==> src/rtl/pc_sequencer.sv <==
// pc_sequencer: next-PC controller. Drives npc_out every cycle so that holds,
// increments, redirects and halts all reach a PC register that loads
// unconditionally. Keeps a shadow copy of the PC and qualifies fetch.
module pc_sequencer #(
  parameter int unsigned          PC_W         = 10,
  parameter logic [PC_W-1:0]      RESET_VECTOR = '0,
  parameter int unsigned          PC_STEP      = 4
) (
  input  logic            clock,
  input  logic            reset,
  input  logic            stall,
  input  logic            branch_taken,
  input  logic [PC_W-1:0] branch_target,
  input  logic            jump,
  input  logic [PC_W-1:0] jump_target,
  input  logic            halt_req,
  input  logic            restart,
  output logic [PC_W-1:0] npc_out,
  output logic [PC_W-1:0] pc_shadow,
  output logic            fetch_valid,
  output logic            flush,
  output logic            halted
);

  typedef enum logic [2:0] {
    S_INIT  = 3'd0,
    S_RUN   = 3'd1,
    S_STALL = 3'd2,
    S_FLUSH = 3'd3,
    S_HALT  = 3'd4
  } state_t;

  state_t          r_state;
  state_t          w_state_next;
  logic [PC_W-1:0] r_pc;
  logic [PC_W-1:0] w_pc_inc;
  logic [PC_W-1:0] w_npc;
  logic            w_fetch_valid;
  logic            w_flush;
  logic            w_halted;

  // Sequential increment wraps naturally at the PC width.
  assign w_pc_inc = r_pc + PC_W'(PC_STEP);

  // State and shadow PC; the shadow follows npc so it mirrors the PC register.
  always_ff @(posedge clock) begin
    if (reset) begin
      r_state <= S_INIT;
      r_pc    <= RESET_VECTOR;
    end else begin
      r_state <= w_state_next;
      r_pc    <= w_npc;
    end
  end

  // Next-state, next-PC and fetch qualifiers; priority halt > jump > branch > stall.
  always_comb begin
    w_state_next  = r_state;
    w_npc         = r_pc;
    w_fetch_valid = 1'b0;
    w_flush       = 1'b0;
    w_halted      = 1'b0;
    case (r_state)
      S_INIT: begin
        w_npc        = RESET_VECTOR;
        w_state_next = S_RUN;
      end
      S_RUN, S_STALL: begin
        w_fetch_valid = 1'b1;
        if (halt_req) begin
          w_npc        = r_pc;
          w_state_next = S_HALT;
        end else if (jump) begin
          w_npc        = jump_target;
          w_state_next = S_FLUSH;
        end else if (branch_taken) begin
          w_npc        = branch_target;
          w_state_next = S_FLUSH;
        end else if (stall) begin
          w_npc        = r_pc;
          w_state_next = S_STALL;
        end else begin
          w_npc        = w_pc_inc;
          w_state_next = S_RUN;
        end
      end
      S_FLUSH: begin
        // Shadow already holds the target; step past it, giving one bubble.
        w_flush      = 1'b1;
        w_npc        = w_pc_inc;
        w_state_next = S_RUN;
      end
      S_HALT: begin
        w_halted = 1'b1;
        if (restart) begin
          w_npc        = RESET_VECTOR;
          w_state_next = S_INIT;
        end
      end
      default: begin
        w_npc        = RESET_VECTOR;
        w_state_next = S_INIT;
      end
    endcase
    if (reset) begin
      w_npc        = RESET_VECTOR;
      w_state_next = S_INIT;
    end
  end

  assign npc_out     = w_npc;
  assign pc_shadow   = r_pc;
  assign fetch_valid = w_fetch_valid;
  assign flush       = w_flush;
  assign halted      = w_halted;

endmodule

==> config.mk <==
export PLATFORM = ihp-sg13g2
export DESIGN_NAME = pc_sequencer
export DESIGN_NICKNAME = d
export VERILOG_FILES = /design/src/rtl/pc_sequencer.sv
export SDC_FILE = /design/constraint.sdc
export NUM_CORES = 1
export LEC_CHECK = 0
export BUFFER_PORTS_ARGS = -buffer_cell sg13g2_buf_4
export CAP_MARGIN = 25
export CORE_AREA = 18 18 81 84
export DETAILED_ROUTE_END_ITERATION = 6
export DIE_AREA = 0 0 99 102
export PLACE_DENSITY_LB_ADDON = 0.25
export SETUP_SLACK_MARGIN = 0.02
export SYNTH_ARGS = -nofsm -noshare
export SYNTH_HDL_FRONTEND = slang
export SYNTH_SLANG_ARGS = --single-unit
==> constraint.sdc <==
create_clock -name clock -period 1.8 [get_ports clock]
set_clock_uncertainty 0.15 [all_clocks]
set_input_delay 0.18 -clock clock [delete_from_list [all_inputs] [get_ports clock]]
set_output_delay 0.18 -clock clock [all_outputs]
set_load 0.05 [all_outputs]
Yosys cells after proc, flatten, opt, wreduce, memory -nomap -nowiden
Index checks and enable logic that the tools add are counted.

Register bits: 13. Bits in latches: 0. Memory bits (writable): 0. Memory bits (read-only): 0. Input bits: 27. Output and inout bits: 23. Word-level logic and storage cells: 27. Memories kept: 0.

$add $sub $neg: 1. Multipliers: 0. Divide/modulo/power cells: 0. Order comparisons: 0. Eq/ne operators: 5. Shift-type cells: 0. Multiplexer cells: 16. Bitwise gates (word level): 0. Reduce and logical (&&, ||, !) cells: 3.

Operators with widths (number): $mux 10 (6); $pmux 10 s3 (1); $add 10x3->10 const B (1); $pmux 3 s3 (1); $eq 3x2->1 const B (2); $mux 2 (3); $mux 3 (2); $reduce_or 2->1 (2); $eq 3x1->1 const B (1); $eq 3x3->1 const B (1); $logic_not 3->1 (1); $mux 1 (3); $ne 2x2->1 const B (1).

Longest topological paths before layout
Gate-level depths: netlist (run 1).

Depth after elaboration: 7. Gate-level depth with buffers: 6. Gate-level depth less buffers: 6.

Least setup slack after synthesis (run 1)
Ideal clock, no wire load.

Path type: reg-to-output. From: register r_pc[2], in the netlist pc_shadow[2]. To: output port npc_out[9]. Arrival time: 1.417 ns. Data required time: 1.470 ns. Path slack: 0.053 ns. Cell stages (with the launch flop): 7. Buffers on the path: 1. Path through: dfrbpq_1 -> and4_1 -> buf_4 -> nand4_1 -> xnor2_1 -> a21o_1 -> a21oi_1.

Cells in the longest elaborated chain, start to end: 7.

Ends and longest elaborated chain: start: declaration (line 35) `logic [PC_W-1:0] r_pc;`; start signal: assignment (line 52) `r_pc <= w_npc;`; $add 10x3->10 (*) (line 43) `assign w_pc_inc = r_pc + PC_W'(PC_STEP);`; $mux 10 (line 79) `end else if (stall) begin`; $mux 10 (line 76) `end else if (branch_taken) begin`; $mux 10 (line 73) `end else if (jump) begin`; $mux 10 (line 70) `if (halt_req) begin`; $pmux 10 s3 (*) (line 63) `case (r_state)`; $mux 10 (*) (line 105) `if (reset) begin`; end: declaration (line 18) `output logic [PC_W-1:0] npc_out,`.

Mark *: on every way between the ends. The rest lies on a longest branch, timed or not.

Final worst setup path (run 1)
From: register r_state[0]. To: output port npc_out[4].

Cells in the longest elaborated chain, start to end: 4. Elaborated cells between the ends (all ways): 7. Those cells by class: eq/ne (4); mux (2); reduce/logical (1).

Ends and longest elaborated chain: start: declaration (line 33) `state_t r_state;`; start signal: assignment (line 51) `r_state <= w_state_next;`; $eq 3x1->1 or $eq 3x2->1 (tied branches) (line 63); $reduce_or 2->1 (line 63); $pmux 10 s3 (*) (line 63); $mux 10 (*) (line 105).

Marks and branches as above.

==> reports/qor_table.md, run 1 <==
| Quantity | Reported |
|---|---|
| Cell-internal power | 534 uW |
| Area of the mapped netlist | 1860 um^2 |
| Routed via count | 1259 |
| Worst-case headroom to the max-slew limit | 91.1% |
| Area Growth Syn to Fin | 50.6% |
| Global routing usage summed across all routing layers | 6.80% |
| Power Dens Cells | 258 nW/um^2 |
| Starting density of the core | 46.5% |
| Cts bufs inserted | 3 |
| Library cell appearing most often on the critical path | o21ai_1 |
| Number of fill cells in the layout | 199 |
| Critical path capture point type | output pin |
| CTS Root Buffer Type | buf_2 |
| Share of power burned in the clock network | 13.3% |
| Non-filler instance count after layout | 220 |
| Crit path time final | 1710 ps |
| Most common library cell in the layout ignoring fill and taps | buf_4 |
| WL/cell | 22.1 um |
| Sequential share of power | 58.1% |
| Avg Inst Size Synth | 13.1 um^2 |
| Routed wl Metal4 | 277 um |
| Die Span X | 99 um |
| Number of max-fanout violations in the final report | 0 |
| TritonCTS clock tree | done |
| CP delay by family, top | compound AO/OA/AOI/OAI gates |
| Slowest stage cell on the critical path | dfrbpq_1 |
| Synthesized netlist cell count | 142 |
| Violation count after the first detailed-routing iteration | 107 |
| Share of cells above drive strength 1 | 27.3% |
| First-pass GRT wire length | 7720 um |
| Transition at the pin with the smallest max-transition slack | 222 ps |
| Seq/Total Area, Yosys | 34.2% |
| Hold Fails Final Rpt | 0 |
| Antenna viol nets, final | 0 |
| Setup WS pre-CTS | 250 ps |
| DRT Pass-1 Iters | 4 |
| Leakage power total | 0.0964 uW |
| Yosys top cell by area | dfrbpq_1 |
| Minimum setup slack in the final design | 94.1 ps |
| Residual DRC count | 0 |
| Net switching power of the design | 191 uW |
| Critical path class | reg2out |
| Share of the core filled with cells | 70.0% |
| Min-delay worst type | in2reg |
| Number of sinks on the clock net | 13 |
| Number of placement rows | 17 |
| Most common flop cell mapped by yosys | dfrbpq_1 |
| Via/cell ratio | 5.72 |
| CTS H-tree lvls | 1 |
| Post-layout nets | 248 |
| Hold Path Cell Cnt | 2 |
| Vias in the first global route | 1208 |
| Yosys cell types | 26 |
| Top post-synthesis cells by area | dfrbpq_1 34%, a22oi_1 6.4%, o21ai_1 5.8%, nor2b_1 5.4%, a221oi_1 4.7% |
| Critical Path AT | 1380 ps |
| Largest net degree at the start of global routing | 9 |
| Port Buffers | 49 |
| Number of antenna diodes | 0 |
| Overflow after GRT | 0 |
| Maxcap violations | 0 |
| Crit share post-route | 94.8% |
| Number of register bits inferred by synthesis | 13 |
| Count of placed standard cells including taps | 206 |
| Delay of the slowest cell on the worst path | 250 ps |
| Tap cell instance count | 0 |
| Yosys warnings | 1 |
| Global placer's final weighted congestion | 0.563 |
| Peak supply drop | 3010 uV |
| WL Metal3 | 2020 um |
| Category of the worst setup path launch point | register |
| Count of final setup violators | 0 |
| Clock Pin Slew Worst Setup and Hold Paths | 80 ps |
| Vert. Die Dim | 102 um |
| Unrepaired setup endpoints after global routing | false |
| Post-Route Setup TNS | 0 ps |
| Die outline area | 10100 um^2 |
| Maximum clock insertion buffer count | 2 |
| CP max FO | 4 |
| Status | complete, no violations |
| Required time of the worst setup path | 1470 ps |
| Crit path depth | 7 |
| Wire length the detailed router placed on Metal2 | 2560 um |
| Commonest cells after routing, fill and taps aside | 49 x buf_4, 16 x buf_1, 13 x tiehi |
| Clock insertion delay at the later pin of the skew report | 170 ps |
| Estimated wirelength of the detail-placed design | 4010 um |
| Switching part of the total power | 26.4% |
| Number of antenna violations at the first check in global routing | 0 |
| Worst Reg2Reg Path Length in Cells | 6 |
| Total wire length | 4850 um |
| Sum of buffers and inverters on the critical path | 2 |
| CP Cell Sequence | xor2_1, nand4_1, buf_2, a221oi_1, o21ai_1, o21ai_1, buf_4 |
| Area inside the core boundary | 4010 um^2 |
| Upper clock frequency limit | 586 MHz |
| Final Slew Violations | 0 |
| Top-level I/O count | 50 |
| Proportion of netlist area held by the largest area contributor | 34.2% |
| Combinational cell fraction of total power | 28.6% |
-- registers in the layout, summed over array words and instances (netlist names) --
register and count:
pc_shadow 10, r_state 3
-- through the flow --
step / total power (uW) / hold WS [ps] / cell area [um^2]
finish: 725 / 15.5 / 2810
global route: 755 / 7.99 / 2810
CTS: 719 / 6.34 / 2710
detailed placement: 627 / 172 / 2670
global placement: 623 / 167 / 2670
floorplan: 540 / 158 / 1950
-- power groups by stage --
stage / Sequential [uW] / Clock (uW) / Combinational (uW)
2_1_floorplan: 443 / 0 / 97.4
3_3_place_gp: 428 / 0 / 195
3_5_place_dp: 429 / 0 / 198
4_1_cts: 420 / 100 / 198
5_1_grt: 422 / 109 / 223
6_report: 421 / 96.4 / 207
-- final cells by class --
type	count	area, um^2	area share [%]
clock buffer	3	27.2	0.970
clock inverter	1	5.44	0.194
inverter	11	59.9	2.13
multi-input combinational	112	1140	40.5
sequential	13	639	22.8
tie	13	94.3	3.36
timing repair buffer	67	846	30.1
-- synth_stat cells (all sizes together) (4+ instances only) --
master  count
nand4       4
o21ai      12
inv        11
nand2       7
nor2b      11
a221oi      6
and2        9
a21o        5
nand3       9
a22oi      11
xnor2       4
nor2        8
a21oi       9
dfrbpq     13
buf         5
nor3        6
-- cells by family (layout without fill, tap and decap cells) --
| logic type | after synthesis | after routing | synth area share (%) |
|---|---|---|---|
| AO/OA/AOI/OAI | 43 | 43 | 24.7 |
| buffers and inverters | 16 | 82 | 5.65 |
| flip-flops | 13 | 13 | 34.2 |
| AND/OR/NAND/NOR | 64 | 64 | 31.2 |
| other | 1 | 13 | 0.390 |
| XOR/XNOR | 5 | 5 | 3.90 |
-- repair_timing --
action | 4_1_cts | 5_1_grt
resized for setup | 0 | 5
setup buffers | 0 | 10
hold buffers | 0 | 0
endpoints found under the setup margin | 0 | 10
hold endpoints to repair | 0 | 0
-- final timing paths --
check,from,end,slack [ps]
worst max-delay path,r_state[0],npc_out[4],90
worst min-delay path,reset,r_state[0],20
worst max register to register,r_state[0],pc_shadow[4],480
worst min register to register,pc_shadow[1],pc_shadow[1],190
-- routing by layer --
metal	global-route usage (%)	part of all wire, %
Metal3	9.74	42
Metal5	0	0
Metal4	0	5.7
Metal2	18.3	53
-- worst register-to-register path: stages, from the launching register on --
cell	delay, ps
dfrbpq_1	250
xor2_1	210
nand4_1	130
buf_2	120
a221oi_1	160
o21ai_1	120
o21ai_1	50
Power figures use the tool's default switching activity.
==> run 2, diff against run 1 <==
==> constraint.sdc (replaced) <==
create_clock -name clock -period 1.8 [get_ports clock]
set_clock_uncertainty 0.15 [all_clocks]
set_input_delay 0.09 -clock clock [delete_from_list [all_inputs] [get_ports clock]]
set_output_delay 0.09 -clock clock [all_outputs]
set_load 0.05 [all_outputs]
==> reports/qor_table.md, run 2 (synthesis gave the netlist of run 1 again) <==
| Quantity | Reported |
|---|---|
| Category of the worst setup path launch point | register |
| Crit path depth | 6 |
| Routed via count | 1275 |
| Status | complete, no violations |
| Delay of the slowest cell on the worst path | 280 ps |
| Starting density of the core | 46.5% |
| Tap cell instance count | 0 |
| TritonCTS clock tree | done |
| Crit share post-route | 92.1% |
| Hold Fails Final Rpt | 0 |
| Clock insertion delay at the later pin of the skew report | 170 ps |
| Unrepaired setup endpoints after global routing | false |
| Power Dens Cells | 262 nW/um^2 |
| Maximum clock insertion buffer count | 2 |
| Via/cell ratio | 5.88 |
| Hold Path Cell Cnt | 3 |
| Share of power burned in the clock network | 13.2% |
| Clock Pin Slew Worst Setup and Hold Paths | 80 ps |
| Worst r2r src | pc_shadow[4] |
| Crit path time final | 1660 ps |
| Number of placement rows | 17 |
| Maxcap violations | 0 |
| Area Growth Syn to Fin | 49.2% |
| Top-level I/O count | 50 |
| Post-Route Setup TNS | 0 ps |
| CTS H-tree lvls | 1 |
| Max reg flops | 10 |
| Number of antenna diodes | 0 |
| CP Capture Point | npc_out[9] |
| CP delay by family, top | simple AND/OR/NAND/NOR gates |
| Sum of buffers and inverters on the critical path | 1 |
| Critical path class | reg2out |
| CTS Root Buffer Type | buf_2 |
| Number of antenna violations at the first check in global routing | 0 |
| First-pass GRT wire length | 7980 um |
| Post-layout nets | 245 |
| Count of final setup violators | 0 |
| Die Span X | 99 um |
| Sequential share of power | 57.8% |
| Number of max-fanout violations in the final report | 0 |
| Transition at the pin with the smallest max-transition slack | 279 ps |
| Total wire length | 4970 um |
| Net switching power of the design | 191 uW |
| Combinational cell fraction of total power | 29.0% |
| DRT Pass-1 Iters | 4 |
| Global routing usage summed across all routing layers | 7.11% |
| Upper clock frequency limit | 603 MHz |
| Overflow after GRT | 0 |
| Dpl cell area | 2670 um^2 |
| WL/cell | 22.9 um |
| Switching part of the total power | 26.2% |
| Launch point of the critical path | pc_shadow[4] |
| Final standard cell area without fillers | 2780 um^2 |
| Area inside the core boundary | 4010 um^2 |
| Critical Path AT | 1420 ps |
| Violation count after the first detailed-routing iteration | 85 |
| Share of cells above drive strength 1 | 25.3% |
| Reg-to-reg setup timing slack | 450 ps |
| Worst Reg2Reg Path Length in Cells | 5 |
| Residual DRC count | 0 |
| Number of sinks on the clock net | 13 |
| Vias in the first global route | 1210 |
| Die outline area | 10100 um^2 |
| Largest net degree at the start of global routing | 9 |
| Most common library cell in the layout ignoring fill and taps | buf_4 |
| CP Cell Sequence | and4_1, nand4_1, xnor2_1, a21o_1, a21oi_1, buf_4 |
| Estimated wirelength of the detail-placed design | 4220 um |
| Worst hold-check slack | 32.7 ps |
| Min-delay worst type | in2reg |
| Worst-case headroom to the max-slew limit | 88.9% |
| Required time of the worst setup path | 1560 ps |
| CP max FO | 8 |
| Cell-internal power | 537 uW |
| Vert. Die Dim | 102 um |
| Cts bufs inserted | 3 |
| Peak supply drop | 4870 uV |
| Final Slew Violations | 0 |
| Global placer's final weighted congestion | 0.560 |
| Leakage power total | 0.0977 uW |
| Critical path capture point type | output pin |
| Port Buffers | 49 |
| Commonest cells after routing, fill and taps aside | 49 x buf_4, 13 x dfrbpq_1, 13 x tiehi |
| Critical R2R Capture | pc_shadow[9] |
| Antenna viol nets, final | 0 |
| Slowest stage cell on the critical path | and4_1 |
-- run 2: how the worst min path moves through the flow --
stage	from	slack [ps]	end
6_report	stall	30	r_state[1]
4_1_cts	stall	20	r_state[1]
3_3_place_gp	reset	110	r_state[0]
2_1_floorplan	stall	70	r_state[1]
3_5_place_dp	reset	120	r_state[0]
5_1_grt	stall	30	r_state[1]
-- run 2: routing by layer --
metal	track usage (%)	wire length [um]	up-vias
Metal1	-	-	657
Metal2	19.5	2580	558
Metal3	9.96	2050	60
Metal4	0	338	0
Metal5	0	0	-
-- run 2: what timing repair did --
item / 4_1_cts / 5_1_grt
hold buffers: 2 / 0
endpoints found under the hold margin: 2 / 0
endpoints found under the setup margin: 0 / 9
setup buffers: 0 / 5
gates resized for setup: 0 / 0
-- run 2: tightest hold or removal path, cell delays in order --
cell and delay, ps:
buf_4 80, nor3_1 50, nor2b_1 70
-- run 2: cell type report --
type                            instances  area (um^2)
Tie cell                               13         94.3
Timing Repair Buffer                   64          842
Clock buffer                            3         27.2
Clock inverter                          1         5.44
Multi-Input combinational cell        112         1110
Sequential cell                        13          637
Inverter                               11         59.9
Fill cell                             205         1230
-- run 2: per-stage QoR --
step	power, uW	cells	setup WS, ps	utilization [%]
finish	727	217	143	69.3
global route	762	217	19.9	69.3
CTS	726	212	97.8	68.3
detailed placement	629	206	326	66.7
global placement	623	206	372	66.7
floorplan	540	154	143	-
-- run 2: power groups by stage --
stage          combinational, uW  sequential [uW]  clock [uW]
2_1_floorplan               97.4              443           0
3_3_place_gp                 195              428           0
3_5_place_dp                 199              429           0
4_1_cts                      205              420         101
5_1_grt                      228              421         113
6_report                     211              420        95.9
==> run 3, diff against run 2 <==
--- a/config.mk
+++ b/config.mk
@@ -5,6 +5,7 @@
 export SDC_FILE = /design/constraint.sdc
 export NUM_CORES = 1
 export LEC_CHECK = 0
+export ABC_AREA = 1
 export BUFFER_PORTS_ARGS = -buffer_cell sg13g2_buf_4
 export CAP_MARGIN = 25
 export CORE_AREA = 18 18 81 84
==> reports/qor_table.md, run 3 <==
| Quantity | Reported |
|---|---|
| Post-layout nets | 251 |
| Delay of the slowest cell on the worst path | 210 ps |
| Library cell with the highest instance count after synthesis | a21oi_1 |
| Number of fill cells in the layout | 204 |
| Sequential share of power | 57.0% |
| Avg Inst Size Synth | 12.4 um^2 |
| First-pass GRT wire length | 7500 um |
| Sum of internal, switching and leakage power | 731 uW |
| Number of sinks on the clock net | 13 |
| Total wire length | 4770 um |
| Dominant combinational cell family by area after synthesis | simple AND/OR/NAND/NOR gates |
| Required time of the worst setup path | 1560 ps |
| Share of power burned in the clock network | 14.0% |
| Global routing usage summed across all routing layers | 6.77% |
| Power Dens Cells | 263 nW/um^2 |
| Sequential cell area | 646 um^2 |
| Wire length the detailed router placed on Metal2 | 2730 um |
| CP Cell Sequence | xnor2_1, nor2_2, nand2_2, inv_4, nand3_1, o21ai_1, buf_2, nand2_1, a21oi_1, buf_8 |
| Cell-internal power | 534 uW |
| Net switching power of the design | 197 uW |
| Upper clock frequency limit | 595 MHz |
| XOR/XNOR share of the synthesized area | 3.34% |
| Combinational cell fraction of total power | 29.0% |
| Number of register bits inferred by synthesis | 13 |
| Clock insertion delay at the later pin of the skew report | 180 ps |
| Seq/Total Area, Yosys | 36.6% |
| Critical R2R Capture | pc_shadow[6] |
| Switching part of the total power | 26.9% |
| Synthesized netlist cell count | 140 |
| WL/cell | 21.4 um |
| Max reg flops | 10 |
| Routed via count | 1206 |
| Area of the mapped netlist | 1740 um^2 |
| Estimated wirelength of the detail-placed design | 3950 um |
| Proportion of netlist area held by the largest area contributor | 36.6% |
| Count of final setup violators | 0 |
| Final Slew Violations | 0 |
| CP delay by family, top | simple AND/OR/NAND/NOR gates |
| Share of cells above drive strength 1 | 31.4% |
| Most common flop cell mapped by yosys | dfrbpq_1 |
| Reg-to-reg setup timing slack | 330 ps |
| Die outline area | 10100 um^2 |
| Unrepaired setup endpoints after global routing | true |
| Critical path class | reg2out |
| Number of antenna diodes | 0 |
| Area fraction in and, or, nand and nor cells after synthesis | 25.8% |
| Maxcap violations | 0 |
| Sum of buffers and inverters on the critical path | 3 |
| CTS Root Buffer Type | buf_2 |
| CP Capture Point | npc_out[5] |
| Overflow after GRT | 0 |
| Category of the worst setup path launch point | register |
| Leakage power total | 0.0981 uW |
| Routed wl Metal4 | 289 um |
| Worst-case headroom to the max-slew limit | 89.7% |
| Critical Path AT | 1440 ps |
| Vert. Die Dim | 102 um |
| Worst r2r src | r_state[1] |
| Area inside the core boundary | 4010 um^2 |
| Cts bufs inserted | 3 |
| CP max FO | 5 |
| Multiplexer share of the synthesized area | 0% |
| Crit share post-route | 93.4% |
| Most common library cell in the layout ignoring fill and taps | buf_4 |
| Starting density of the core | 43.3% |
| Maximum clock insertion buffer count | 2 |
| Area Growth Syn to Fin | 60.0% |
| Hold Fails Final Rpt | 0 |
| Number of max-fanout violations in the final report | 0 |
| Yosys top cell by area | dfrbpq_1 |
| Residual DRC count | 0 |
| Launch point of the critical path | r_state[1] |
| Port Buffers | 49 |
| Top-level I/O count | 50 |
| DRT Pass-1 Iters | 4 |
| Crit path time final | 1680 ps |
| Violation count after the first detailed-routing iteration | 164 |
| Antenna viol nets, final | 0 |
| Transition at the pin with the smallest max-transition slack | 259 ps |
| Peak supply drop | 3520 uV |
| Yosys cell types | 22 |
| Vias in the first global route | 1172 |
| Yosys warnings | 1 |
| Share of the core filled with cells | 69.4% |
| Ranking of synthesized cells by instance count | 22 x a21oi_1, 19 x nand2_1, 17 x inv_1 |
| Via/cell ratio | 5.41 |
| Status | complete, no violations |
| Multi-input logic area | 974 um^2 |
| Synthesized-area fraction occupied by ao, oa, aoi and oai cells | 24.9% |
| CTS H-tree lvls | 1 |
| Worst Reg2Reg Path Length in Cells | 10 |
| Commonest cells after routing, fill and taps aside | 44 x buf_4, 19 x a21oi_1, 18 x nand2_1, 18 x buf_1, 17 x inv_1 |
| TritonCTS clock tree | done |
| Number of placement rows | 17 |
| WL Metal3 | 1750 um |
| Tap cell instance count | 0 |
| Crit path depth | 10 |
| Largest net degree at the start of global routing | 9 |
| Global placer's final weighted congestion | 0.482 |
| Number of antenna violations at the first check in global routing | 0 |
| Min-delay worst type | in2reg |
| Slowest stage cell on the critical path | dfrbpq_2 |
| Top post-synthesis cells by area | dfrbpq_1 37%, a21oi_1 11%, nand2_1 7.9%, o21ai_1 6.8%, nor2_1 6.3% |
| Critical path capture point type | output pin |
| Clock Pin Slew Worst Setup and Hold Paths | 90 ps |
| Die Span X | 99 um |
==> run 3: power by group through the flow <==
stage                     combinational, uW  sequential, uW  clock [uW]
after global placement                  186             424           0
after CTS                               192             415         109
after floorplan                        93.6             438           0
final                                   212             417         102
after global routing                    230             417         122
after detailed placement                190             425           0
==> run 3: routing by layer <==
metal	share of wire (%)	track usage, %
Metal2	57	19.0
Metal5	0	0
Metal4	6.1	0.235
Metal3	37	8.88
==> run 3: final cells by class <==
type,count,area share (%)
multi-input combinational,104,35.0
inverter,19,4.04
tie,13,3.39
clock buffer,3,0.978
timing repair buffer,70,33.1
clock inverter,1,0.196
sequential,13,23.2
==> run 3: worst min-delay path by stage <==
stage / startpoint / end / slack [ps] / cells after the start
3_5_place_dp: reset / r_state[2] / 100 / 2
2_1_floorplan: reset / pc_shadow[7] / -7 / 1
3_3_place_gp: reset / r_state[2] / 90 / 2
4_1_cts: jump_target[9] / pc_shadow[9] / 10 / 5
6_report: jump_target[9] / pc_shadow[9] / 20 / 5
5_1_grt: jump_target[9] / pc_shadow[9] / 9 / 5
==> run 3: worst register-to-register path: stages, from the launching register on <==
cell and delay, ps:
dfrbpq_2 210, xnor2_1 130, nor2_2 110, nand2_2 100, inv_4 30, nand3_1 90, o21ai_1 110, buf_2 120
nand3b_1 150, buf_1 100, a21oi_1 60
==> run 3: per-stage QoR <==
step                      worst slack [ps]  setup TNS [ps]  area (um^2)  cells  hold slack (ps)
after floorplan                       47.7               0         1830    152            -7.28
after detailed placement               193               0         2540    204             97.3
final                                  118               0         2780    223             17.4
after global placement                 248               0         2540    204             93.8
after CTS                             37.4               0         2610    210             9.82
after global routing                 -26.0           -49.7         2780    223             9.24
==> run 3: timing repair <==
item | 4_1_cts | 5_1_grt
pin swaps | 1 | 8
endpoints found under the setup margin | 5 | 10
hold endpoints to repair | 3 | 0
setup buffers | 1 | 13
resized for setup | 1 | 15
hold buffers | 1 | 0
==> run 3: kinds of logic (layout without fill, tap and decap cells) <==
kind of cell / Yosys count / count (layout)
other cells: 1 / 13
xor+xnor: 4 / 4
compound gates: 45 / 45
simple gates: 55 / 55
flops: 13 / 13
buf+inv: 22 / 93
